$ cat config.mk
export PLATFORM = ihp-sg13g2
export DESIGN_NAME = l1a_readout_flat
export DESIGN_NICKNAME = d
export VERILOG_FILES = /design/src/rtl/l1a_readout_if.sv /design/src/rtl/l1a_readout.sv /design/src/flat_wrapper.sv
export SDC_FILE = /design/constraint.sdc
export NUM_CORES = 2
export LEC_CHECK = 0
export BUFFER_PORTS_ARGS = -buffer_cell sg13g2_buf_2
export CAP_MARGIN = 20
export CORE_ASPECT_RATIO = 2
export CORE_MARGIN = 25
export CORE_UTILIZATION = 35
export DETAILED_ROUTE_END_ITERATION = 6
export GPL_TIMING_DRIVEN = 0
export PLACE_DENSITY_LB_ADDON = 0.25
export SYNTH_ARGS = -nofsm -noshare
export SYNTH_HDL_FRONTEND = slang
export SYNTH_SLANG_ARGS = --single-unit
$ cat constraint.sdc
create_clock -name clk -period 3.06 [get_ports clk]
set_input_delay 0.612 -clock clk [delete_from_list [all_inputs] [get_ports clk]]
set_output_delay 0.612 -clock clk [all_outputs]
set_load 0.005 [all_outputs]
$ cat src/rtl/l1a_readout_if.sv
// l1a_readout_if: first-word-fall-through readout port from the event FIFO to the DAQ
interface l1a_readout_if #(
    parameter int WIDTH = 36
);
    logic [WIDTH-1:0] dout;
    logic             dout_valid;
    logic             dout_ready;
    modport master (output dout, output dout_valid, input dout_ready);
    modport slave (input dout, input dout_valid, output dout_ready);
endinterface

$ cat src/rtl/l1a_readout.sv
// l1a_readout: captures L1A-windowed frames as header/data/trailer events into a FWFT output FIFO
module l1a_readout #(
    parameter int WIDTH = 36,
    parameter int DEPTH = 64
) (
    input  logic             clk,
    input  logic             rst,
    input  logic [WIDTH-1:0] din,
    input  logic             valor,
    input  logic             l1a,
    input  logic [3:0]       l1a_window,
    l1a_readout_if.master    rd,
    output logic             busy,
    output logic             l1a_lost,
    output logic [7:0]       lost_cnt,
    output logic [11:0]      l1a_cnt
);
    localparam int AW = $clog2(DEPTH);
    typedef enum logic [1:0] {IDLE, DATA, TRAIL} state_t;
    state_t           state, state_nx;
    logic [WIDTH-1:0] mem [DEPTH];
    logic [AW-1:0]    wp, rp, rp_nx;
    logic [AW:0]      count, count_nx, free;
    logic [3:0]       n_req, left;
    logic [11:0]      e_nx, e_r;
    logic [4:0]       wcnt;
    logic             accept, push, pop;
    logic [WIDTH-1:0] wdata;

    assign n_req    = l1a_window == 4'd0 ? 4'd10 : l1a_window;
    assign e_nx     = l1a_cnt + 12'd1;
    assign free     = (AW+1)'(DEPTH) - count;
    assign accept   = l1a && state == IDLE && free >= (AW+1)'(n_req) + (AW+1)'(2);
    assign pop      = rd.dout_valid && rd.dout_ready;
    assign count_nx = count + (AW+1)'(push) - (AW+1)'(pop);
    assign rp_nx    = rp + AW'(pop);
    assign busy     = state != IDLE;

    // next state and the single FIFO write per cycle (header, frame or trailer)
    always_comb begin
        state_nx = state;
        push     = 1'b0;
        wdata    = din;
        case (state)
            IDLE: if (accept) begin
                push     = 1'b1;
                wdata    = {4'hA, e_nx, n_req, 15'b0, valor};
                state_nx = valor ? DATA : TRAIL;
            end
            DATA: begin
                push     = 1'b1;
                state_nx = left == 4'd1 ? TRAIL : DATA;
            end
            TRAIL: begin
                push     = 1'b1;
                wdata    = {4'hE, e_r, 4'b0, 16'(wcnt) + 16'd1};
                state_nx = IDLE;
            end
            default: state_nx = IDLE;
        endcase
    end

    // event bookkeeping: state, window countdown, event number, words written, L1A counters
    always_ff @(posedge clk) begin
        if (rst) begin
            state    <= IDLE;
            left     <= '0;
            e_r      <= '0;
            wcnt     <= '0;
            l1a_lost <= 1'b0;
            lost_cnt <= '0;
            l1a_cnt  <= '0;
        end else begin
            state    <= state_nx;
            left     <= accept ? n_req : state == DATA ? left - 4'd1 : left;
            e_r      <= accept ? e_nx : e_r;
            wcnt     <= accept ? 5'd1 : state == DATA ? wcnt + 5'd1 : wcnt;
            l1a_lost <= l1a && !accept;
            lost_cnt <= l1a && !accept && lost_cnt != 8'hFF ? lost_cnt + 8'd1 : lost_cnt;
            l1a_cnt  <= l1a ? e_nx : l1a_cnt;
        end
    end

    // FIFO storage, written without reset
    always_ff @(posedge clk) begin
        if (push) mem[wp] <= wdata;
    end

    // pointers plus registered head word; a write landing on the next head slot is bypassed
    always_ff @(posedge clk) begin
        if (rst) begin
            wp            <= '0;
            rp            <= '0;
            count         <= '0;
            rd.dout       <= '0;
            rd.dout_valid <= 1'b0;
        end else begin
            wp            <= wp + AW'(push);
            rp            <= rp_nx;
            count         <= count_nx;
            rd.dout_valid <= count_nx != '0;
            rd.dout       <= count_nx == '0 ? '0 : push && wp == rp_nx ? wdata : mem[rp_nx];
        end
    end
endmodule

$ cat src/flat_wrapper.sv
// flat-port wrapper written by rule: the top's interface ports become plain ports
module l1a_readout_flat 
#(
    parameter int WIDTH = 36,
    parameter int DEPTH = 64
)
  (clk, rst, din, valor, l1a, l1a_window, busy, l1a_lost, lost_cnt, l1a_cnt, rd_dout, rd_dout_valid, rd_dout_ready);
  l1a_readout_if #(.WIDTH(WIDTH)) rd_i ();
  input  logic clk;
  input  logic rst;
  input  logic [WIDTH-1:0] din;
  input  logic valor;
  input  logic l1a;
  input  logic [3:0] l1a_window;
  output logic busy;
  output logic l1a_lost;
  output logic [7:0] lost_cnt;
  output logic [11:0] l1a_cnt;
  output wire logic [$bits(rd_i.dout)-1:0] rd_dout;
  output wire logic [$bits(rd_i.dout_valid)-1:0] rd_dout_valid;
  input wire logic [$bits(rd_i.dout_ready)-1:0] rd_dout_ready;
  assign rd_dout = rd_i.dout;
  assign rd_dout_valid = rd_i.dout_valid;
  assign rd_i.dout_ready = rd_dout_ready;
  l1a_readout #(.WIDTH(WIDTH), .DEPTH(DEPTH)) u_core (.clk(clk), .rst(rst), .din(din), .valor(valor), .l1a(l1a), .l1a_window(l1a_window), .rd(rd_i), .busy(busy), .l1a_lost(l1a_lost), .lost_cnt(lost_cnt), .l1a_cnt(l1a_cnt));
endmodule
# Word level (Yosys, flattened, before mapping)
# Memory sizes are Yosys's and may differ from the RTL's. A register that Yosys moved wholly into a read port is not among the register bits.
# Index checks and enable logic that the tools add are counted.
[word_totals] register_bits=64 ramBits=2304 in_bits=45 out_inout_bits=59 wordCells=60 mem_count=1
[mem_list] memory="u_core.mem" depth=64 word_bits=36 rd=1 rd_ports_with_merged_regs=1 wr=1 line="l1a_readout.sv:21" rtl="logic [WIDTH-1:0] mem [DEPTH];"
[classes] n_addsub=11 n_lt_le_gt_ge=1 n_eq_ne=5 mux=15 reduce_logical=15
[op_table] operator="$pmux W36 S2" count=1
[op_table] operator="$mux W36" count=1
[op_table] operator="$add A12 B1 Y12 const B" count=1
[op_table] operator="$add A6 B1 Y6" count=2
[op_table] operator="$mux W4" count=3
[op_table] operator="$add A8 B1 Y8 const B" count=1
[op_table] operator="$ne A8 B8 Y1 const B" count=1
[op_table] operator="$add A7 B1 Y7" count=1
[op_table] operator="$ge A7 B7 Y1" count=1
[op_table] operator="$logic_not A7 Y1" count=1
[op_table] operator="$reduce_bool A7 Y1" count=1
[op_table] operator="$sub A7 B1 Y7" count=1
[op_table] operator="$sub A7 B7 Y7 const A" count=1
[op_table] operator="$add A5 B1 Y6 const B" count=1
[op_table] operator="$mux W2" count=3
[op_table] operator="$reduce_or A2 Y1" count=3
[op_table] operator="$add A4 B2 Y5 const B" count=1
[op_table] operator="$add A5 B1 Y5 const B" count=1
[op_table] operator="$logic_and A1 B1 Y1" count=5
[op_table] operator="$mux W1" count=5
[op_table] operator="$eq A4 B1 Y1 const B" count=1
[op_table] operator="$logic_not A4 Y1" count=1
[op_table] operator="$pmux W2 S2" count=1
[op_table] operator="$reduce_bool A2 Y1" count=2
[op_table] operator="7 further kinds" count=7

# Longest topological paths before layout
[depth] depth_word=11 mapped_depth=18 ltp_nobuf=9

# Least setup slack after synthesis
# No wires, ideal clock.
[synth_timing] path_type="input to register" startpoint="input port l1a_window[1]" endpoint="register u_core.rd.dout[16] (netlist name)" setup_ps=136 t_arrival_ps=2202 required_time_ps=2924 path_slack_ps=722 stages=15 n_path_buf=7 cell_sequence="buf_4 -> and2_1 -> buf_2 -> nor4_1 -> a221oi_1 -> buf_2 -> a221oi_1 -> buf_4 -> buf_16 -> mux2_2 -> a221oi_1 -> a21oi_2 -> buf_8 -> buf_16 -> nor4_2"
[synth_via] elab_chain_cells=11
[synth_rtl] element="start: declaration" line="flat_wrapper.sv:14" rtl="input logic [3:0] l1a_window;"
[synth_rtl] element="$logic_not A4 Y1" line="l1a_readout.sv:30" rtl="assign n_req = l1a_window == 4'd0 ? 4'd10 : l1a_window;"
[synth_rtl] element="$mux W4 (*)" line="l1a_readout.sv:30"
[synth_rtl] element="$add A4 B2 Y5 (*)" line="l1a_readout.sv:33" rtl="assign accept = l1a && state == IDLE && free >= (AW+1)'(n_req) + (AW+1)'(2);"
[synth_rtl] element="$ge A7 B7 Y1 (*)" line="l1a_readout.sv:33"
[synth_rtl] element="$logic_and A1 B1 Y1 (*)" line="l1a_readout.sv:33"
[synth_rtl] element="$mux W1 (*)" line="l1a_readout.sv:45" rtl="IDLE: if (accept) begin"
[synth_rtl] element="$pmux W1 S2 (*)" line="l1a_readout.sv:44" rtl="case (state)"
[synth_rtl] element="$add A7 B1 Y7 (*)" line="l1a_readout.sv:35" rtl="assign count_nx = count + (AW+1)'(push) - (AW+1)'(pop);"
[synth_rtl] element="$sub A7 B1 Y7 (*)" line="l1a_readout.sv:35"
[synth_rtl] element="$logic_not A7 Y1 (*)" line="l1a_readout.sv:102" rtl="rd.dout <= count_nx == '0 ? '0 : push && wp == rp_nx ? wdata : mem[rp_nx];"
[synth_rtl] element="$reduce_or A2 Y1 (no source line) (*)"
# Mark *: on every way between the ends. The rest lies on a longest branch, timed or not.
# A chain may end at the register's enable or synchronous reset.

# Final worst setup path
[layout_timing] startpoint="input port rd_dout_ready" endpoint="register u_core.rd.dout[25] (netlist name)"
[layout_via] elab_chain_cells=4 elab_cells_between_ends=5 classes_between="add/sub: 2; reduce/logical: 3"
[layout_rtl] element="start: declaration" line="flat_wrapper.sv:21" rtl="input wire logic [$bits(rd_i.dout_ready)-1:0] rd_dout_ready;"
[layout_rtl] element="$logic_and A1 B1 Y1 (*)" line="l1a_readout.sv:34" rtl="assign pop = rd.dout_valid && rd.dout_ready;"
[layout_rtl] element="$sub A7 B1 Y7" line="l1a_readout.sv:35"
[layout_rtl] element="$logic_not A7 Y1" line="l1a_readout.sv:102"
[layout_rtl] element="$reduce_or A2 Y1 (no source line)"
# Marks and branches as above.

==> results.yml <==
global_route:
  grt.total_usage_pct: 21.5
  grt_max_degree: 9
  antenna_found_initial: 63
  first_global_vias: 102857
  grt_first_pass_wirelength_mm: 1470
  grt-ovfl-total: 0
cells_and_area:
  post-route-util_pct: 44.5
  layout.cells.most_common_list: "nand2_1 (2831), o21ai_1 (2471), tiehi (2404)"
  layout_commonest_cell: "nand2_1"
  fin_nets: 15696
  final_cell_area_um2: 275000
  multi_input_area_um2: 79100
  syn_to_final_growth_pct: 26.8
  seq_area_um2: 118000
  fill_cells: 36300
  drive_gt1_share_pct: 16.7
worst_setup_path:
  crit_arrival_ns: 5.15
  critPathKind: "in -> reg"
  reg2reg_slack_ns: -1.62
  path_common_cell: "buf_4"
  slowest_delay_ns: 1.01
  end_kind: "flip-flop"
  critPathRequiredTime_ns: 3.51
  crit_chain: "buf_4 -> buf_4 -> buf_1 -> nand2_1 -> buf_4 -> mux2_1 -> buf_1 -> buf_4 -> buf_8 -> buf_4 -> buf_8 -> nand3_1 -> nand4_1 -> a22oi_1 -> nand4_1 -> a22oi_1 -> and3_2"
  cp-endpoint: "u_core.rd.dout[25]$_SDFF_PP0_"
  crit_family: "simple AND/OR/NAND/NOR gates"
  critPathSlowestCell: "nand4_1"
  startpoint_type: "input port"
  startpoint: "rd_dout_ready"
  worstReg2RegStart: "u_core.rd.dout_valid$_SDFF_PP0_"
  path_max_fanout: 8
  reg2reg_depth: 17
  r2r_end: "u_core.rd.dout[25]$_SDFF_PP0_"
  crit_cells: 17
  path_buf_inv: 9
run:
  cap_violations: 0
synthesis:
  synth-seq-cells: 2404
  yosysWarningCount: 1
  netlist_instances: 11435
  ys.flop_type: "dfrbpq_1"
  ys_seq_area_share_pct: 54.3
  avgSynthCellArea_um2: 19.0
  syn_area_um2: 217000
  yosysUniqueCellTypes: 40
routing:
  viasPerCell: 8.22
  routedWlPerCell_um: 78.4
  wl_metal3_mm: 357
  ant_nets: 0
  wl_metal2_mm: 461
  dr_wl_metal4_mm: 380
  dr.pass1.iters: 7
  drt_wl_total_mm: 1230
  first_iter_violations: 26043
  drcViolationCount: 264
  vias: 129267
place:
  gp_congestion: 0.736
  place_area_um2: 245000
  numPortBuffers: 96
  place_ws_ns: -3.94
  hpwl_mm: 1040
run_status:
  status: "finished with violations"
  violations: "design-rule violations, max-fanout violations, negative setup slack"
clock_tree:
  cts.htree.levels: 6
  cts-root-buf: "buf_16"
  cts_max_path_buffers: 4
  clkLatencyLatePin_ns: 0.60
  cts_tree: "built"
  cts_sinks: 2404
  clkTransAtPathRegs_ns: 0.03
  numCtsBuffers: 374
sta:
  fmaxAchievable_mhz: 213
  slew_headroom_pct: 48.4
  slew_violations: 0
  grt_setup_unrepaired: "yes"
  hold_viol_final: 0
  drv_fanout: 11
  skew_ns: 0.0994
  setup_viol: 131
  worst_slack_ns: -1.63
  min_period_over_period_pct: 153
  period_minus_slack_ns: 4.69
  tightest_slew_ns: 1.29
floorplanning:
  die_w_um: 607
  ios: 104
  start_util_pct: 35.1
  core_um2: 618000
  rows: 294
  tap_cells: 0
  die_area_um2: 706000
  fp.dieH_mm: 1.16
hold_path:
  hold_class: "in -> reg"
power_and_ir_drop:
  powerDensity_nw_per_um2: 344
  vdd_drop_max_v: 0.0183
  p_leak_nw: 23300
==> synthesized netlist by cell type (104+ instances only) <==
master	number	area share, %
nand2_1	2869	9.6
o21ai_1	2471	10
dfrbpq_1	2404	54
mux4_1	329	5.8
nor2_1	238	0.80
a21oi_1	140	0.59
buf_4	486	3.3
nor3_1	176	0.74
nand3_1	314	1.3
mux2_1	288	2.4
buf_2	264	1.1
buf_8	395	4.3
buf_1	117	0.39
nand2_2	104	0.52
==> per-layer routing <==
layer	global-route usage, %	part of all wire (%)	up-vias
Metal1	-	-	47728
Metal4	21.8	31	3898
Metal2	44.9	37	63278
Metal3	22.9	29	14363
Metal5	0.635	2.7	-
==> cell families (layout without fill, tap and decap cells) <==
group | count (synthesis) | after routing | synth area share [%]
DFF | 2404 | 2404 | 54.3
other | 1 | 2461 | 0.00334
and+or+nand+nor | 4164 | 4164 | 15.4
AOI/OAI and AO/OA | 2819 | 2819 | 12.1
xor gates and xnor gates | 65 | 65 | 0.435
muxes | 618 | 618 | 8.19
buffers and inverters | 1364 | 3195 | 9.63
==> worst register-to-register path, stage by stage (launching register included) <==
cell	delay (ns)
dfrbpq_2	0.28
and4_2	0.27
buf_8	0.10
buf_8	0.08
xnor2_1	0.10
buf_4	0.13
buf_8	0.09
buf_16	0.09
buf_8	0.21
buf_8	0.13
buf_8	0.12
nand2_1	0.28
nand3_1	0.08
nand4_1	1.01
a22oi_1	0.90
nand4_1	0.23
a22oi_1	0.28
and3_2	0.23
==> final cells by class <==
type                            instances  share of cell area [%]
Buffer                               1271                    8.39
Clock inverter                          1                 0.00396
Tie cell                             2404                    6.34
Multi-Input combinational cell       7666                    28.7
Antenna cell                           57                   0.113
Sequential cell                      2404                    42.8
Inverter                               84                   0.167
Timing Repair Buffer                 1446                    6.99
Clock buffer                          393                    6.48
==> sequential cells by signal, indices dropped and copies added (netlist names) <==
signal	count
u_core.count	7
u_core.e_r	12
u_core.l1a_cnt	12
u_core.l1a_lost	1
u_core.left	4
u_core.lost_cnt	8
u_core.mem	2304
u_core.rd.dout	36
u_core.rd.dout_valid	1
u_core.rp	6
u_core.state	2
u_core.wcnt	5
u_core.wp	6
==> worst min-delay path by stage <==
stage | startpoint | end | depth (start not counted) | slack, ns
floorplan | u_core.mem[7][1]$_DFFE_PP_ | u_core.mem[7][1]$_DFFE_PP_ | 2 | 0.26
global placement | u_core.mem[31][23]$_DFFE_PP_ | u_core.mem[31][23]$_DFFE_PP_ | 2 | 0.27
detailed placement | u_core.mem[31][23]$_DFFE_PP_ | u_core.mem[31][23]$_DFFE_PP_ | 2 | 0.27
CTS | l1a_window[0] | u_core.left[0]$_SDFFE_PP0P_ | 3 | 0.06
global route | l1a_window[0] | u_core.left[0]$_SDFFE_PP0P_ | 3 | 0.22
finish | l1a_window[0] | u_core.left[0]$_SDFFE_PP0P_ | 3 | 0.26
==> what timing repair did <==
| item | 4_1_cts | 5_1_grt |
|---|---|---|
| resized for setup | 962 | 435 |
| endpoints found under the hold margin | 0 | 0 |
| gates cloned | 0 | 0 |
| setup buffers | 121 | 89 |
| pin swaps | 162 | 147 |
| endpoints found under the setup margin | 2151 | 1656 |
| hold buffers | 0 | 0 |
==> power by group <==
part	total (mW)	internal, mW	switching [mW]
clock	29.5	18.7	10.8
sequential	45.3	44.7	0.594
combinational	20.0	5.79	14.2
==> per-stage QoR <==
step           hold WS, ns  instances   TNS, ns  total power [mW]
6_report             0.260      15726    -37.23              94.8
5_1_grt              0.216      15684    -23.92              94.5
4_1_cts             0.0584      15589   -243.41              92.1
3_5_place_dp         0.274      15086  -1770.99              62.7
3_3_place_gp         0.269      13934    -63.66              60.4
2_1_floorplan        0.260      13838         0              52.2
(Power assumes the default switching activity.)
